--- src/rtl/pwm_ramp_pkg.sv ---
// Shared types and arithmetic for the pwm ramp sequencer: FSM states, per-channel record, ramp step.
// WL_W is the wave-length/pulse-width width; the sequencer's WAVE_LEN_WIDTH must equal it.
package pwm_ramp_pkg;

  localparam int WL_W = 11;

  typedef enum logic [1:0] {
    IDLE  = 2'd0,
    APPLY = 2'd1,
    SCAN  = 2'd2,
    DRAIN = 2'd3
  } state_t;

  typedef struct packed {
    logic [WL_W-1:0] wl;
    logic [WL_W-1:0] cur;
    logic [WL_W-1:0] tgt;
    logic [WL_W-1:0] step;
  } ch_rec_t;

  function automatic logic [WL_W-1:0] wl_min(input logic [WL_W-1:0] a, input logic [WL_W-1:0] b);
    return (a < b) ? a : b;
  endfunction

  // One ramp step toward tgt; the extra sum bit keeps an overshoot from wrapping below tgt.
  function automatic logic [WL_W-1:0] ramp_step(input logic [WL_W-1:0] cur,
                                                input logic [WL_W-1:0] tgt,
                                                input logic [WL_W-1:0] step);
    logic [WL_W:0]   sum;
    logic [WL_W-1:0] diff;
    logic [WL_W-1:0] res;
    sum  = {1'b0, cur} + {1'b0, step};
    diff = cur - tgt;
    res  = cur;
    if (cur < tgt) begin
      res = (sum >= {1'b0, tgt}) ? tgt : sum[WL_W-1:0];
    end else if (cur > tgt) begin
      res = (diff <= step) ? tgt : (cur - step);
    end
    return res;
  endfunction

endpackage

--- src/rtl/pwm_ramp_tick.sv ---
// Ramp tick divider: free-running counter that raises a pending flag once per TICK_DIV cycles.
// A wrap while the flag is still set is dropped; a wrap coinciding with clr keeps the new tick.
module pwm_ramp_tick #(
  parameter int TICK_DIV = 1024
) (
  input  logic clk,
  input  logic reset,
  input  logic clr,
  output logic pending
);

  localparam int CNT_W = (TICK_DIV > 1) ? $clog2(TICK_DIV) : 1;
  localparam logic [CNT_W-1:0] LAST = CNT_W'(TICK_DIV - 1);

  logic [CNT_W-1:0] cnt_q;
  logic             wrap;

  assign wrap = (cnt_q == LAST);

  always_ff @(posedge clk or posedge reset) begin
    if (reset) begin
      cnt_q   <= '0;
      pending <= 1'b0;
    end else begin
      cnt_q <= wrap ? '0 : cnt_q + 1'b1;
      if (wrap) begin
        pending <= 1'b1;
      end else if (clr) begin
        pending <= 1'b0;
      end
    end
  end

endmodule

--- src/rtl/pwm_ramp_sequencer.sv ---
// Time-multiplexed pulse-width ramp controller for a bank of NUM_CH pwm instances.
// Optional sticky per-channel done status with done_clr when PWM_RAMP_DONE_STATUS_EN is defined.
//
// state | meaning
// IDLE  | waiting; accepts a command (priority) or starts a scan on a pending tick
// APPLY | accepted command's new values on outputs with its update strobe (or cmd_err)
// SCAN  | steps one channel per cycle, index 0..NUM_CH-1
// DRAIN | presents the last scanned channel's strobe before returning to IDLE
module pwm_ramp_sequencer
  import pwm_ramp_pkg::*;
#(
  parameter int NUM_CH         = 4,
  parameter int WAVE_LEN_WIDTH = WL_W,
  parameter int TICK_DIV       = 1024,
  parameter int CH_WIDTH       = (NUM_CH > 1) ? $clog2(NUM_CH) : 1
) (
  input  logic                               clk,
  input  logic                               reset,
  input  logic                               cmd_valid,
  output logic                               cmd_ready,
  input  logic [CH_WIDTH-1:0]                cmd_ch,
  input  logic [WAVE_LEN_WIDTH-1:0]          cmd_wave_length,
  input  logic [WAVE_LEN_WIDTH-1:0]          cmd_target,
  input  logic [WAVE_LEN_WIDTH-1:0]          cmd_step,
  output logic                               cmd_err,
  output logic [NUM_CH-1:0]                  pwm_update,
  output logic [NUM_CH*WAVE_LEN_WIDTH-1:0]   pwm_wave_length,
  output logic [NUM_CH*WAVE_LEN_WIDTH-1:0]   pwm_pulse_width,
`ifdef PWM_RAMP_DONE_STATUS_EN
  output logic [NUM_CH-1:0]                  done,
  input  logic [NUM_CH-1:0]                  done_clr,
`endif
  output logic [NUM_CH-1:0]                  busy
);

  localparam logic [CH_WIDTH:0]   NUM_CH_L = (CH_WIDTH + 1)'(NUM_CH);
  localparam logic [CH_WIDTH-1:0] LAST_CH  = CH_WIDTH'(NUM_CH - 1);

  state_t              state_q, state_d;
  logic [CH_WIDTH-1:0] scan_idx_q;
  logic                scan_start;
  logic                tick_pending;
  logic                cmd_ok;
  logic [WL_W-1:0]     eff_tgt;
  logic [WL_W-1:0]     nxt_cur;
  ch_rec_t             ch_q [NUM_CH];
  ch_rec_t             ch_d [NUM_CH];
  logic [NUM_CH-1:0]   upd_d;
  logic                err_d;
`ifdef PWM_RAMP_DONE_STATUS_EN
  logic [NUM_CH-1:0]   done_set;
`endif

  pwm_ramp_tick #(.TICK_DIV(TICK_DIV)) u_tick (
    .clk     (clk),
    .reset   (reset),
    .clr     (scan_start),
    .pending (tick_pending)
  );

  assign cmd_ok  = (cmd_wave_length != '0) && ({1'b0, cmd_ch} < NUM_CH_L);
  assign eff_tgt = wl_min(cmd_target, cmd_wave_length);

  always_ff @(posedge clk or posedge reset) begin
    if (reset) begin
      state_q <= IDLE;
    end else begin
      state_q <= state_d;
    end
  end

  always_comb begin
    state_d    = state_q;
    cmd_ready  = 1'b0;
    scan_start = 1'b0;
    case (state_q)
      IDLE: begin
        cmd_ready = 1'b1;
        if (cmd_valid) begin
          state_d = APPLY;
        end else if (tick_pending) begin
          state_d    = SCAN;
          scan_start = 1'b1;
        end
      end
      APPLY:   state_d = IDLE;
      SCAN:    if (scan_idx_q == LAST_CH) state_d = DRAIN;
      DRAIN:   state_d = IDLE;
      default: state_d = IDLE;
    endcase
  end

  // Channel registers change at the accept/scan edge so the strobe cycle already shows the new values.
  always_comb begin
    ch_d    = ch_q;
    upd_d   = '0;
    err_d   = 1'b0;
    nxt_cur = '0;
`ifdef PWM_RAMP_DONE_STATUS_EN
    done_set = '0;
`endif
    if (state_q == IDLE && cmd_valid) begin
      if (!cmd_ok) begin
        err_d = 1'b1;
      end else begin
        for (int i = 0; i < NUM_CH; i++) begin
          if (cmd_ch == CH_WIDTH'(i)) begin
            ch_d[i].wl   = cmd_wave_length;
            ch_d[i].tgt  = eff_tgt;
            ch_d[i].step = cmd_step;
            ch_d[i].cur  = (cmd_step == '0) ? eff_tgt : wl_min(ch_q[i].cur, cmd_wave_length);
            upd_d[i]     = 1'b1;
`ifdef PWM_RAMP_DONE_STATUS_EN
            done_set[i]  = (cmd_step == '0);
`endif
          end
        end
      end
    end else if (state_q == SCAN) begin
      for (int i = 0; i < NUM_CH; i++) begin
        if (scan_idx_q == CH_WIDTH'(i)) begin
          nxt_cur = ramp_step(ch_q[i].cur, ch_q[i].tgt, ch_q[i].step);
          if (nxt_cur != ch_q[i].cur) begin
            ch_d[i].cur = nxt_cur;
            upd_d[i]    = 1'b1;
`ifdef PWM_RAMP_DONE_STATUS_EN
            done_set[i] = (nxt_cur == ch_q[i].tgt);
`endif
          end
        end
      end
    end
  end

  always_ff @(posedge clk or posedge reset) begin
    if (reset) begin
      for (int i = 0; i < NUM_CH; i++) begin
        ch_q[i] <= '0;
      end
      pwm_update <= '0;
      cmd_err    <= 1'b0;
      scan_idx_q <= '0;
    end else begin
      for (int i = 0; i < NUM_CH; i++) begin
        ch_q[i] <= ch_d[i];
      end
      pwm_update <= upd_d;
      cmd_err    <= err_d;
      if (scan_start) begin
        scan_idx_q <= '0;
      end else if (state_q == SCAN) begin
        scan_idx_q <= scan_idx_q + 1'b1;
      end
    end
  end

`ifdef PWM_RAMP_DONE_STATUS_EN
  always_ff @(posedge clk or posedge reset) begin
    if (reset) begin
      done <= '0;
    end else begin
      done <= (done & ~done_clr) | done_set;
    end
  end
`endif

  always_comb begin
    pwm_wave_length = '0;
    pwm_pulse_width = '0;
    busy            = '0;
    for (int i = 0; i < NUM_CH; i++) begin
      pwm_wave_length[i*WAVE_LEN_WIDTH +: WAVE_LEN_WIDTH] = ch_q[i].wl;
      pwm_pulse_width[i*WAVE_LEN_WIDTH +: WAVE_LEN_WIDTH] = ch_q[i].cur;
      busy[i] = (ch_q[i].cur != ch_q[i].tgt);
    end
  end

endmodule

--- config.mk ---
export PLATFORM = ihp-sg13g2
export DESIGN_NAME = pwm_ramp_sequencer
export DESIGN_NICKNAME = d
export VERILOG_FILES = /design/src/rtl/pwm_ramp_pkg.sv /design/src/rtl/pwm_ramp_tick.sv /design/src/rtl/pwm_ramp_sequencer.sv
export SDC_FILE = /design/constraint.sdc
export NUM_CORES = 1
export LEC_CHECK = 0
export ABC_CLOCK_PERIOD_IN_PS = 6600
export BUFFER_PORTS_ARGS = -buffer_cell sg13g2_buf_1
export CAP_MARGIN = 10
export CORE_ASPECT_RATIO = 1.75
export CORE_MARGIN = 20
export CORE_UTILIZATION = 60
export CTS_CLUSTER_SIZE = 4
export DETAILED_ROUTE_END_ITERATION = 7
export PLACE_DENSITY = 0.79
export SYNTH_ARGS = -nofsm -noshare
export SYNTH_HDL_FRONTEND = slang
export SYNTH_SLANG_ARGS = --single-unit
--- constraint.sdc ---
create_clock -name clk -period 6.6 [get_ports clk]
set_clock_uncertainty 0.05 [all_clocks]
set_input_delay 1.32 -clock clk [delete_from_list [all_inputs] [get_ports clk]]
set_output_delay 1.32 -clock clk [all_outputs]
set_load 0.1 [all_outputs]
Word-level counts from Yosys, hierarchy flattened
Cells that the tools add are included.
Widths: inputs -> output; s select.
{"block": "totals", "reg_bits": 196, "inputBits": 38, "out_inout_bits": 98}
{"block": "op_classes", "add_sub_neg": 14, "n_lt_le_gt_ge": 21, "n_eq_ne": 29, "n_mux": 88, "reduce_logical": 27}
{"cell": "$mux 11", "count": 53}
{"cell": "$mux 165", "count": 1}
{"cell": "$mux 44", "count": 3}
{"cell": "$lt 11x11->1", "count": 9}
{"cell": "$ne 11x11->1", "count": 8}
{"cell": "$sub 11x11->11", "count": 8}
{"cell": "$add 11x11->12", "count": 4}
{"cell": "$ge 12x11->1", "count": 4}
{"cell": "$gt 11x11->1", "count": 4}
{"cell": "$le 11x11->1", "count": 4}
{"cell": "$mux 33", "count": 1}
{"cell": "$reduce_and 6->1", "count": 4}
{"cell": "$reduce_bool 2->1", "count": 11}
{"cell": "$mux 1", "count": 20}
{"cell": "$eq 2x2->1 const B", "count": 6}
{"cell": "$mux 4", "count": 3}
{"cell": "$ne 3x3->1 const B", "count": 4}
{"cell": "$reduce_and 3->1", "count": 4}
{"cell": "$logic_not 11->1", "count": 1}
{"cell": "$reduce_bool 11->1", "count": 1}
{"cell": "$add 10x1->10 const B", "count": 1}
{"cell": "$eq 10x10->1 const B", "count": 1}
{"cell": "$mux 10", "count": 1}
{"cell": "$mux 2", "count": 5}
{"cell": "10 further kinds", "count": 18}

Depth between registers and ports, before layout
Gate-level depths: netlist of run 1.
{"block": "logic_depth", "word_depth": 13, "depth_mapped": 28}

Hierarchy
From an unflattened synthesis of run 1, not the netlist that was laid out.
{"block": "hier_totals", "hier_cells": 3515, "hier_area_um2": 42018.8}
{"mod": "pwm_ramp_sequencer", "n_inst": 1, "cells_per_inst": 3479, "area_per_inst_um2": 41196.9, "seq_area_each_um2": 9062.9}
{"mod": "pwm_ramp_tick", "n_inst": 1, "cells_per_inst": 36, "area_per_inst_um2": 821.9, "seq_area_each_um2": 538.9}

Worst setup path after synthesis of run 1
No wires, ideal clock.
{"block": "synth_path", "path_type": "input port to flip-flop", "startpoint": "in cmd_wave_length[1]", "endpoint": "reg ch_q (netlist bit pwm_pulse_width[16])", "setup_ps": 136, "arrival_time_ps": 3430, "path_slack_ps": 2984, "cell_stages": 21, "n_path_buf": 3, "path_cell_list": "buf_1 -> nand2b_1 -> a221oi_1 -> nor3_1 -> o21ai_1 -> a21oi_1 -> o21ai_1 -> a22oi_1 -> o21ai_1 -> a221oi_1 -> a21oi_1 -> nand2_1 -> a22oi_1 -> or2_1 -> buf_1 -> or2_1 -> buf_1 -> mux2_1 -> a21oi_1 -> and4_1 -> a221oi_1"}
{"block": "synth_via", "elab_chain_len": 6}
{"element": "start, declared", "line": "pwm_ramp_sequencer.sv:22", "source": "input logic [WAVE_LEN_WIDTH-1:0] cmd_wave_length,"}
{"element": "$lt 11x11->1", "line": "pwm_ramp_pkg.sv:22", "source": "return (a < b) ? a : b;"}
{"element": "$mux 11", "line": "pwm_ramp_pkg.sv:22"}
{"element": "$mux 11", "line": "pwm_ramp_sequencer.sv:111", "source": "ch_d[i].cur = (cmd_step == '0) ? eff_tgt : wl_min(ch_q[i].cur, cmd_wave_length);"}
{"element": "$mux 44", "line": "pwm_ramp_sequencer.sv:107", "source": "if (cmd_ch == CH_WIDTH'(i)) begin"}
{"element": "$mux 165", "line": "pwm_ramp_sequencer.sv:103", "source": "if (!cmd_ok) begin"}
{"element": "$mux 11", "line": "pwm_ramp_sequencer.sv:102", "source": "if (state_q == IDLE && cmd_valid) begin"}
{"element": "end signal, assigned by index", "line": "pwm_ramp_sequencer.sv:145", "source": "ch_q[i] <= ch_d[i];"}
{"element": "end, declared", "line": "pwm_ramp_sequencer.sv:46", "source": "ch_rec_t ch_q [NUM_CH];"}
Several ways; a longest one is shown, not always the timed one. The select of a mux whose other input is x is not followed.
A chain may end at the register's enable or synchronous reset.

Worst setup path after layout of run 1
{"block": "layout_path", "startpoint": "reg ch_q (netlist bit pwm_pulse_width[1])", "endpoint": "reg ch_q (netlist bit pwm_pulse_width[0])"}
{"block": "layout_via", "elab_chain_len": 12}
{"element": "parallel branches: the longest is 12 deep, another holds $sub 11x11->11"}
Several ways; the timed one is not identified. The select of a mux whose other input is x is not followed.

==> metrics.txt, run 1 <==
status=finished with violations; failing checks=max-fanout violations; final design utilization=61.8%; Congestion Overflow GR=0; share of post-route cells with drive strength above 1=2.53%; CP Launch Type=flip-flop; Slew headroom=73.0%; Reg clk slew, reported paths=20 ps; mux cell area share after synthesis=6.33%; CTS resizes=0; Slew @ Worst Pin=677 ps; ANT nets after route=0; critical path arrival=4820 ps; crit end category=flip-flop; Cell Area, Synth=0.0410 mm^2; most numerous cell in the Yosys netlist=buf_1; Port Buffer Count=135; xor/xnor share of the synthesized area=6.09%; DR pass1 iterations=7; WL per Instance=34.7 um; GPL Wtd Cong=0.626; top post-synthesis cells by count=346 x buf_1, 343 x nand2_1, 340 x o21ai_1, 277 x nor2_1, 246 x a21oi_1; Setup-failing EPs final=0; Post-synth top flop=dfrbpq_1; Worst EP required=6730 ps; WS Path Type=reg2reg; initial drt markers=3008; Compound-Gate Fraction of Synth Area=22.2%; fillers=3626; max-slew violations=0; crit-path max FO=8; Post-DP HPWL=94.1 mm; die width=238 um; Setup Buffers After CTS=0; core area=0.0671 mm^2; cts bufs inserted=49; first-pass GRT wire length=170 mm; #FFs+latches synth=196; die area=0.0917 mm^2; area share of and/or/nand/nor cells after synthesis=28.9%; area grow syn2layout=1.16%; nets=3351; Hold-fix buffers, CTS=0; CTS Sinks=196; Rows=90; hold path endpoint=u_tick.cnt_q[2]; RR Startpoint=pwm_pulse_width[1]; H-tree depth=5; Synth Area per Inst=12.2 um^2; clk buf depth=3; Final Cycle Share=71.1%; initial antenna violation count=0; Vias=26123; Reg2Reg Capture Point=pwm_pulse_width[0]; pin count of the biggest net entering global routing=17; Post-Synthesis Net Count=3411; cell accounting for the most synthesized area=dfrbpq_1; largest family of logic cells by synthesized area=simple AND/OR/NAND/NOR gates; Yosys cell types=38; start point of the worst min-delay path=u_tick.cnt_q[2]; Routed Wire Length=115 mm; max-fanout violation count=1; Starting Density=61.1%; TNS Setup=0 ps; Skew-Pair Late Insertion Delay=300 ps; register area share after synthesis=23.4%; number of diodes=0; die height=386 um; cell depth of the worst flop-to-flop path=22; top post-synthesis cells by area=dfrbpq_1 23%, o21ai_1 7.5%, mux2_1 6.3%; Hold Fails Final Rpt=0; num ports=136; Hold Path Cell Cnt=1; worst reg-to-reg setup slack=1910 ps; n_taps=0; RSZ-0062 raised after global routing=no; max cap viols=0; worst hold path type=reg2reg; CTS tree=built; Post-Synthesis Cells=3373; all-layer global routing usage=16.1%; YS warnings=1; share of the synthesized area in the top cell type=23.4%; crit path time final=4690 ps; Clock Tree Root=buf_16; # DRC=0; Avg Vias per Cell=7.88; achievable clock frequency=213 MHz; number of global-route vias before repair=22732
## worst max-delay path by stage
stage,startpoint,endpoint,slack [ps],cells past startpoint
final,pwm_pulse_width[1],pwm_pulse_width[0],1910,22
after floorplan,reset,ch_q[0],1700,1
after global placement,pwm_pulse_width[1],pwm_pulse_width[0],2180,22
after global routing,pwm_pulse_width[1],pwm_pulse_width[0],1630,22
after detailed placement,pwm_pulse_width[34],pwm_pulse_width[37],2080,22
after CTS,pwm_pulse_width[34],pwm_pulse_width[37],2060,22
## registers in the layout, indices dropped and copies added (netlist names)
register and flops:
state_q 2, u_tick.cnt_q 10, pwm_update 4, pwm_pulse_width 44
u_tick.pending 1, scan_idx_q 2, ch_q 88, pwm_wave_length 44
cmd_err 1
## critical path, stage by stage, from the launching register on
cell and delay (ps):
dfrbpq_1 270, buf_1 220, a22oi_1 180, o21ai_1 260
a21oi_1 160, nor3_2 170, o21ai_1 180, mux2_1 160
a221oi_1 220, a21oi_1 130, a21oi_2 100, nand2_1 90
a221oi_1 470, buf_1 230, buf_1 210, mux2_1 160
nand4_1 130, a221oi_1 180, nand4_1 330, a21o_1 280
buf_1 190, o21ai_1 80, a21o_1 130
## layout by cell type, fill, tap and decap left out, drive strengths merged
cell type and n:
nand2b 98, nor4 64, and4 18, nor3 112, or2 51, xnor2 106, nand4 44, nand3 92
xor2 66, o21ai 340, nand2 347, a21oi 259, nor2b 79, or3 32, a22oi 66, and3 32
inv 149, dfrbpq 196, nor2 281, mux2 143, a221oi 135, buf 438, a21o 72, or4 12
nand3b 17, and2 66
## kinds of logic (layout without fill, tap and decap cells)
family                    Yosys count  count (layout)
muxes                             143             143
xor gates and xnor gates          172             172
AOI/OAI and AO/OA                 872             872
buffers and inverters             645             587
and+or+nand+nor                  1345            1345
DFF                               196             196
## final cells by class
| type | instances | area (um^2) | area share (%) |
|---|---|---|---|
| clock inverters | 4 | 21.8 | 0.0525 |
| clock buffers | 49 | 2220 | 5.36 |
| flip-flops and latches | 196 | 9600 | 23.1 |
| multi-input cells | 2532 | 26000 | 62.7 |
| inverters | 145 | 793 | 1.91 |
| repair buffers | 389 | 2820 | 6.80 |
## layer usage
metal   part of all wire, %  wire length [um]  track usage, %  vias up
Metal2                   45             51400            43.5    11981
Metal4                   18             21100            3.97       75
Metal1                    -                 -               -    11585
Metal5                 0.43               492          0.0298        -
Metal3                   37             42200            20.2     2482
## per-stage QoR
step                cell area [um^2]  worst slack [ps]  hold WS (ps)  cells
finish                         41500              1910           226   3315
global route                   41500              1630           237   3315
CTS                            41500              2060           229   3315
detailed placement             39200              2080           224   3262
global placement               39200              2180           212   3262
floorplan                      41000              1700           201   3373
Power of run 1 is not shown: default switching activity piles up to over one toggle a cycle in this logic, so the estimate is an artifact.
==> run 2: changes to the inputs <==
--- a/config.mk
+++ b/config.mk
@@ -5,12 +5,13 @@
 export SDC_FILE = /design/constraint.sdc
 export NUM_CORES = 1
 export LEC_CHECK = 0
-export ABC_CLOCK_PERIOD_IN_PS = 6600
+export ABC_AREA = 1
+export ABC_CLOCK_PERIOD_IN_PS = 4300
 export BUFFER_PORTS_ARGS = -buffer_cell sg13g2_buf_1
 export CAP_MARGIN = 10
 export CORE_ASPECT_RATIO = 1.75
 export CORE_MARGIN = 20
-export CORE_UTILIZATION = 60
+export CORE_UTILIZATION = 57
 export CTS_CLUSTER_SIZE = 4
 export DETAILED_ROUTE_END_ITERATION = 7
 export PLACE_DENSITY = 0.79
==> constraint.sdc (replaced) <==
create_clock -name clk -period 4.3 [get_ports clk]
set_clock_uncertainty 0.05 [all_clocks]
set_input_delay 0.86 -clock clk [delete_from_list [all_inputs] [get_ports clk]]
set_output_delay 0.86 -clock clk [all_outputs]
set_load 0.1 [all_outputs]
==> metrics.txt, run 2 <==
Post-Synthesis Net Count=3081; share of post-route cells with drive strength above 1=7.40%; critical path arrival=4020 ps; Cell Area, Synth=0.0344 mm^2; RR Startpoint=pwm_pulse_width[34]; Largest register FFs=88; CTS Sinks=196; most frequent CP cell=nand2_2; max-fanout violation count=1; Bufs and invs on worst path=4; Worst EP required=4420 ps; Post-synth top flop=dfrbpq_1; failing checks=max-fanout violations; TNS Setup=0 ps; Slowest-stage cell, CP=nand3_1; Congestion Overflow GR=0; share of the synthesized area in the top cell type=27.9%; Register Area=0.00960 mm^2; achievable clock frequency=257 MHz; RSZ-0062 raised after global routing=no; top post-synthesis cells by count=848 x nand2_1, 281 x nand3_1, 260 x nor2_1, 258 x inv_1, 256 x o21ai_1; status=finished with violations; Biggest register=ch_q; Routed Wire Length=89.6 mm; top post-synthesis cells by area=dfrbpq_1 28%, nand2_1 18%, nand3_1 7.4%; number of diodes=0; initial drt markers=1847; most numerous cell in the Yosys netlist=nand2_1; WL per Instance=29.2 um; Setup Buffers After CTS=0; pin count of the biggest net entering global routing=17; Port Buffer Count=135; core area=0.0595 mm^2; Reg2Reg Capture Point=pwm_pulse_width[36]; Reg clk slew, reported paths=20 ps; design area=0.0351 mm^2; worst reg-to-reg setup slack=410 ps; fillers=3451; cts bufs inserted=49; n_taps=0; Slew @ Worst Pin=966 ps; max cap viols=0; Starting Density=57.8%; CTS resizes=0; die width=226 um; nets=3105; all-layer global routing usage=14.2%; clk buf depth=3; worst hold path type=reg2reg; CTS tree=built; multi-input logic area=0.0194 mm^2; Synth Area per Inst=11.3 um^2; cell accounting for the most synthesized area=dfrbpq_1; number of global-route vias before repair=18271; Top delay family on crit path=simple AND/OR/NAND/NOR gates; YS warnings=1; CP Capture Point=pwm_pulse_width[36]; commonest non-fill, non-tap cell in the layout=nand2_1; first-pass GRT wire length=133 mm; Final Cycle Share=90.6%; cell depth of the worst flop-to-flop path=36; most frequent cells in the layout=848 x nand2_1, 307 x buf_1, 281 x nand3_1, 261 x inv_1, 260 x nor2_1; area grow syn2layout=1.97%; Vias=20503; max-slew violations=0; ANT nets after route=0; number of cells on the critical path=36; crit end category=flip-flop; die area=0.0824 mm^2; num ports=136; #FFs+latches synth=196; Hold-fix buffers, CTS=0; Hold Path Cell Cnt=1; Yosys cell types=32; Post-Synthesis Cells=3043; crit path time final=3890 ps; Post-DP HPWL=73.5 mm; # DRC=0; register area share after synthesis=27.9%; GPL Wtd Cong=0.587; Skew-Pair Late Insertion Delay=300 ps; die height=365 um; DR pass1 iterations=5; Setup-failing EPs final=0; Worst path max stage delay=320 ps; H-tree depth=5; Worst Setup SP=pwm_pulse_width[34]; post-place instance area=0.0328 mm^2; Rows=85; crit-path max FO=8; Avg Vias per Cell=6.68; WS Path Type=reg2reg; CP Launch Type=flip-flop; Clock Tree Root=buf_16; initial antenna violation count=0; Slew headroom=61.5%; Hold Fails Final Rpt=0
## run 2: kinds of logic after synthesis
logic type      Yosys count  share of synthesized area, %
simple gates           1627                          38.0
buf+inv                 624                          15.8
compound gates          467                          12.8
flops                   196                          27.9
xor+xnor                129                          5.44
## run 2: worst min path at each step
| stage | from | to | slack (ps) |
|---|---|---|---|
| CTS | u_tick.cnt_q[0] | u_tick.cnt_q[0] | 220 |
| global route | u_tick.cnt_q[1] | u_tick.cnt_q[1] | 230 |
| finish | u_tick.cnt_q[0] | u_tick.cnt_q[0] | 220 |
| floorplan | u_tick.cnt_q[0] | u_tick.cnt_q[0] | 200 |
| global placement | u_tick.cnt_q[0] | u_tick.cnt_q[0] | 210 |
| detailed placement | u_tick.cnt_q[0] | u_tick.cnt_q[0] | 210 |
## run 2: worst reg2reg max path, delay by kind of cell (launching register included)
family	cells	stage delay (ps)
compound gates	2	220
xor+xnor	1	130
buf+inv	4	650
flops	1	180
simple gates	29	2540
## run 2: metal layers
layer | wire length (um) | global-route usage, %
Metal5 | 317 | 0
Metal4 | 14300 | 3.67
Metal2 | 41800 | 37.0
Metal3 | 33200 | 18.5
## run 2: layout make-up
cell class,instances,area share [%]
multi-input cells,2223,55.2
clock buffers,49,6.33
repair buffers,308,6.38
clock inverters,4,0.0620
inverters,289,4.70
flip-flops and latches,196,27.4
## run 2: metrics by stage
| stage | std cells | setup slack (ps) | util [%] | hold WS, ps |
|---|---|---|---|---|
| after global placement | 3016 | 560 | 55.2 | 207 |
| after floorplan | 3043 | 1490 | - | 198 |
| after detailed placement | 3016 | 466 | 55.2 | 213 |
| final | 3069 | 405 | 58.9 | 216 |
| after CTS | 3069 | 410 | 58.9 | 219 |
| after global routing | 3069 | 0.807 | 58.9 | 234 |
Power of run 2 is left out for the same reason.
==> run 3: changes to the inputs <==
==> constraint.sdc (replaced) <==
create_clock -name clk -period 4.3 [get_ports clk]
set_clock_uncertainty 0.05 [all_clocks]
set_input_delay 0.86 -clock clk [delete_from_list [all_inputs] [get_ports clk]]
set_output_delay 0.86 -clock clk [all_outputs]
set_load 0.01 [all_outputs]
==> metrics.txt, run 3 (synthesis gave the netlist of run 2 again) <==
status=finished with violations; failing checks=max-fanout violations; Avg Vias per Cell=6.78; Setup-failing EPs final=0; ANT nets after route=0; DR pass1 iterations=5; nets=3104; most frequent cells in the layout=848 x nand2_1, 306 x buf_1, 281 x nand3_1, 261 x inv_1, 260 x nor2_1; Clock Tree Root=buf_16; Slowest-stage cell, CP=dfrbpq_1; Starting Density=57.8%; crit end category=flip-flop; Final Cycle Share=89.8%; max-fanout violation count=1; Reg clk slew, reported paths=20 ps; first-pass GRT wire length=134 mm; CTS resizes=0; n_taps=0; Port Buffer Count=135; commonest non-fill, non-tap cell in the layout=nand2_1; Post-DP HPWL=73.9 mm; Worst EP required=4420 ps; max-slew violations=0; post-place instance area=0.0328 mm^2; GPL Wtd Cong=0.590; RSZ-0062 raised after global routing=no; initial antenna violation count=0; critical path arrival=3980 ps; Worst path max stage delay=320 ps; num ports=136; area grow syn2layout=1.95%; Slew @ Worst Pin=901 ps; max cap viols=0; cts bufs inserted=49; WL per Instance=29.6 um; number of global-route vias before repair=18153; clk buf depth=3; Biggest register=ch_q; share of post-route cells with drive strength above 1=7.40%; all-layer global routing usage=14.3%; die area=0.0824 mm^2; die width=226 um; Hold-fix buffers, CTS=0; CTS Sinks=196; Congestion Overflow GR=0; # DRC=0; design area=0.0351 mm^2; achievable clock frequency=259 MHz; most frequent CP cell=nand2_2; Setup Buffers After CTS=0; Skew-Pair Late Insertion Delay=300 ps; crit path time final=3860 ps; worst hold path type=reg2reg; H-tree depth=5; TNS Setup=0 ps; initial drt markers=2261; die height=365 um; Rows=85; pin count of the biggest net entering global routing=17; Slew headroom=64.1%; CP Launch Type=flip-flop; core area=0.0595 mm^2; number of diodes=0; crit-path max FO=8; CTS tree=built; Routed Wire Length=90.9 mm; Vias=20798; Largest register FFs=88; WS Path Type=reg2reg; Hold Fails Final Rpt=0
==> run 3: final cells by class <==
type,count,area [um^2]
clock inverter,4,21.8
timing repair buffer,307,2230
fill,3435,24400
sequential,196,9600
multi-input combinational,2223,19400
inverter,289,1650
clock buffer,49,2220
==> run 3: per-stage QoR <==
stage | hold WS, ps | util (%) | setup slack, ps | cells
floorplan | 198 | - | 1490 | 3043
global placement | 207 | 55.2 | 631 | 3015
detailed placement | 212 | 55.2 | 527 | 3015
CTS | 220 | 58.9 | 487 | 3068
global route | 230 | 58.9 | 2.43 | 3068
finish | 216 | 58.9 | 440 | 3068
==> run 3: path summary, 6_finish.rpt <==
check / startpoint / to / slack, ps / depth (start not counted)
max in group asynchronous: reset / pwm_wave_length[15] / 2240 / 7
min: u_tick.cnt_q[0] / u_tick.cnt_q[0] / 220 / 1
min reg2reg: u_tick.cnt_q[0] / u_tick.cnt_q[0] / 220 / 1
max reg2reg: pwm_pulse_width[33] / pwm_pulse_width[33] / 440 / 35
min in group asynchronous: reset / pwm_wave_length[18] / 770 / 2
max: pwm_pulse_width[33] / pwm_pulse_width[33] / 440 / 35
==> run 3: critical path: cells and delay by family, from the launching register on <==
| family | cells | cell delay [ps] |
|---|---|---|
| AOI/OAI and AO/OA | 2 | 250 |
| xor gates and xnor gates | 1 | 160 |
| buffers and inverters | 3 | 470 |
| DFF | 1 | 320 |
| and+or+nand+nor | 29 | 2480 |
==> run 3: layer usage <==
| layer | vias to the layer above | GRT usage [%] | wire length [um] |
|---|---|---|---|
| Metal1 | 9711 | - | - |
| Metal2 | 9426 | 38.0 | 42600 |
| Metal3 | 1570 | 18.2 | 33400 |
| Metal4 | 91 | 3.48 | 14500 |
| Metal5 | - | 0 | 423 |
Power of run 3 is left out for the same reason.
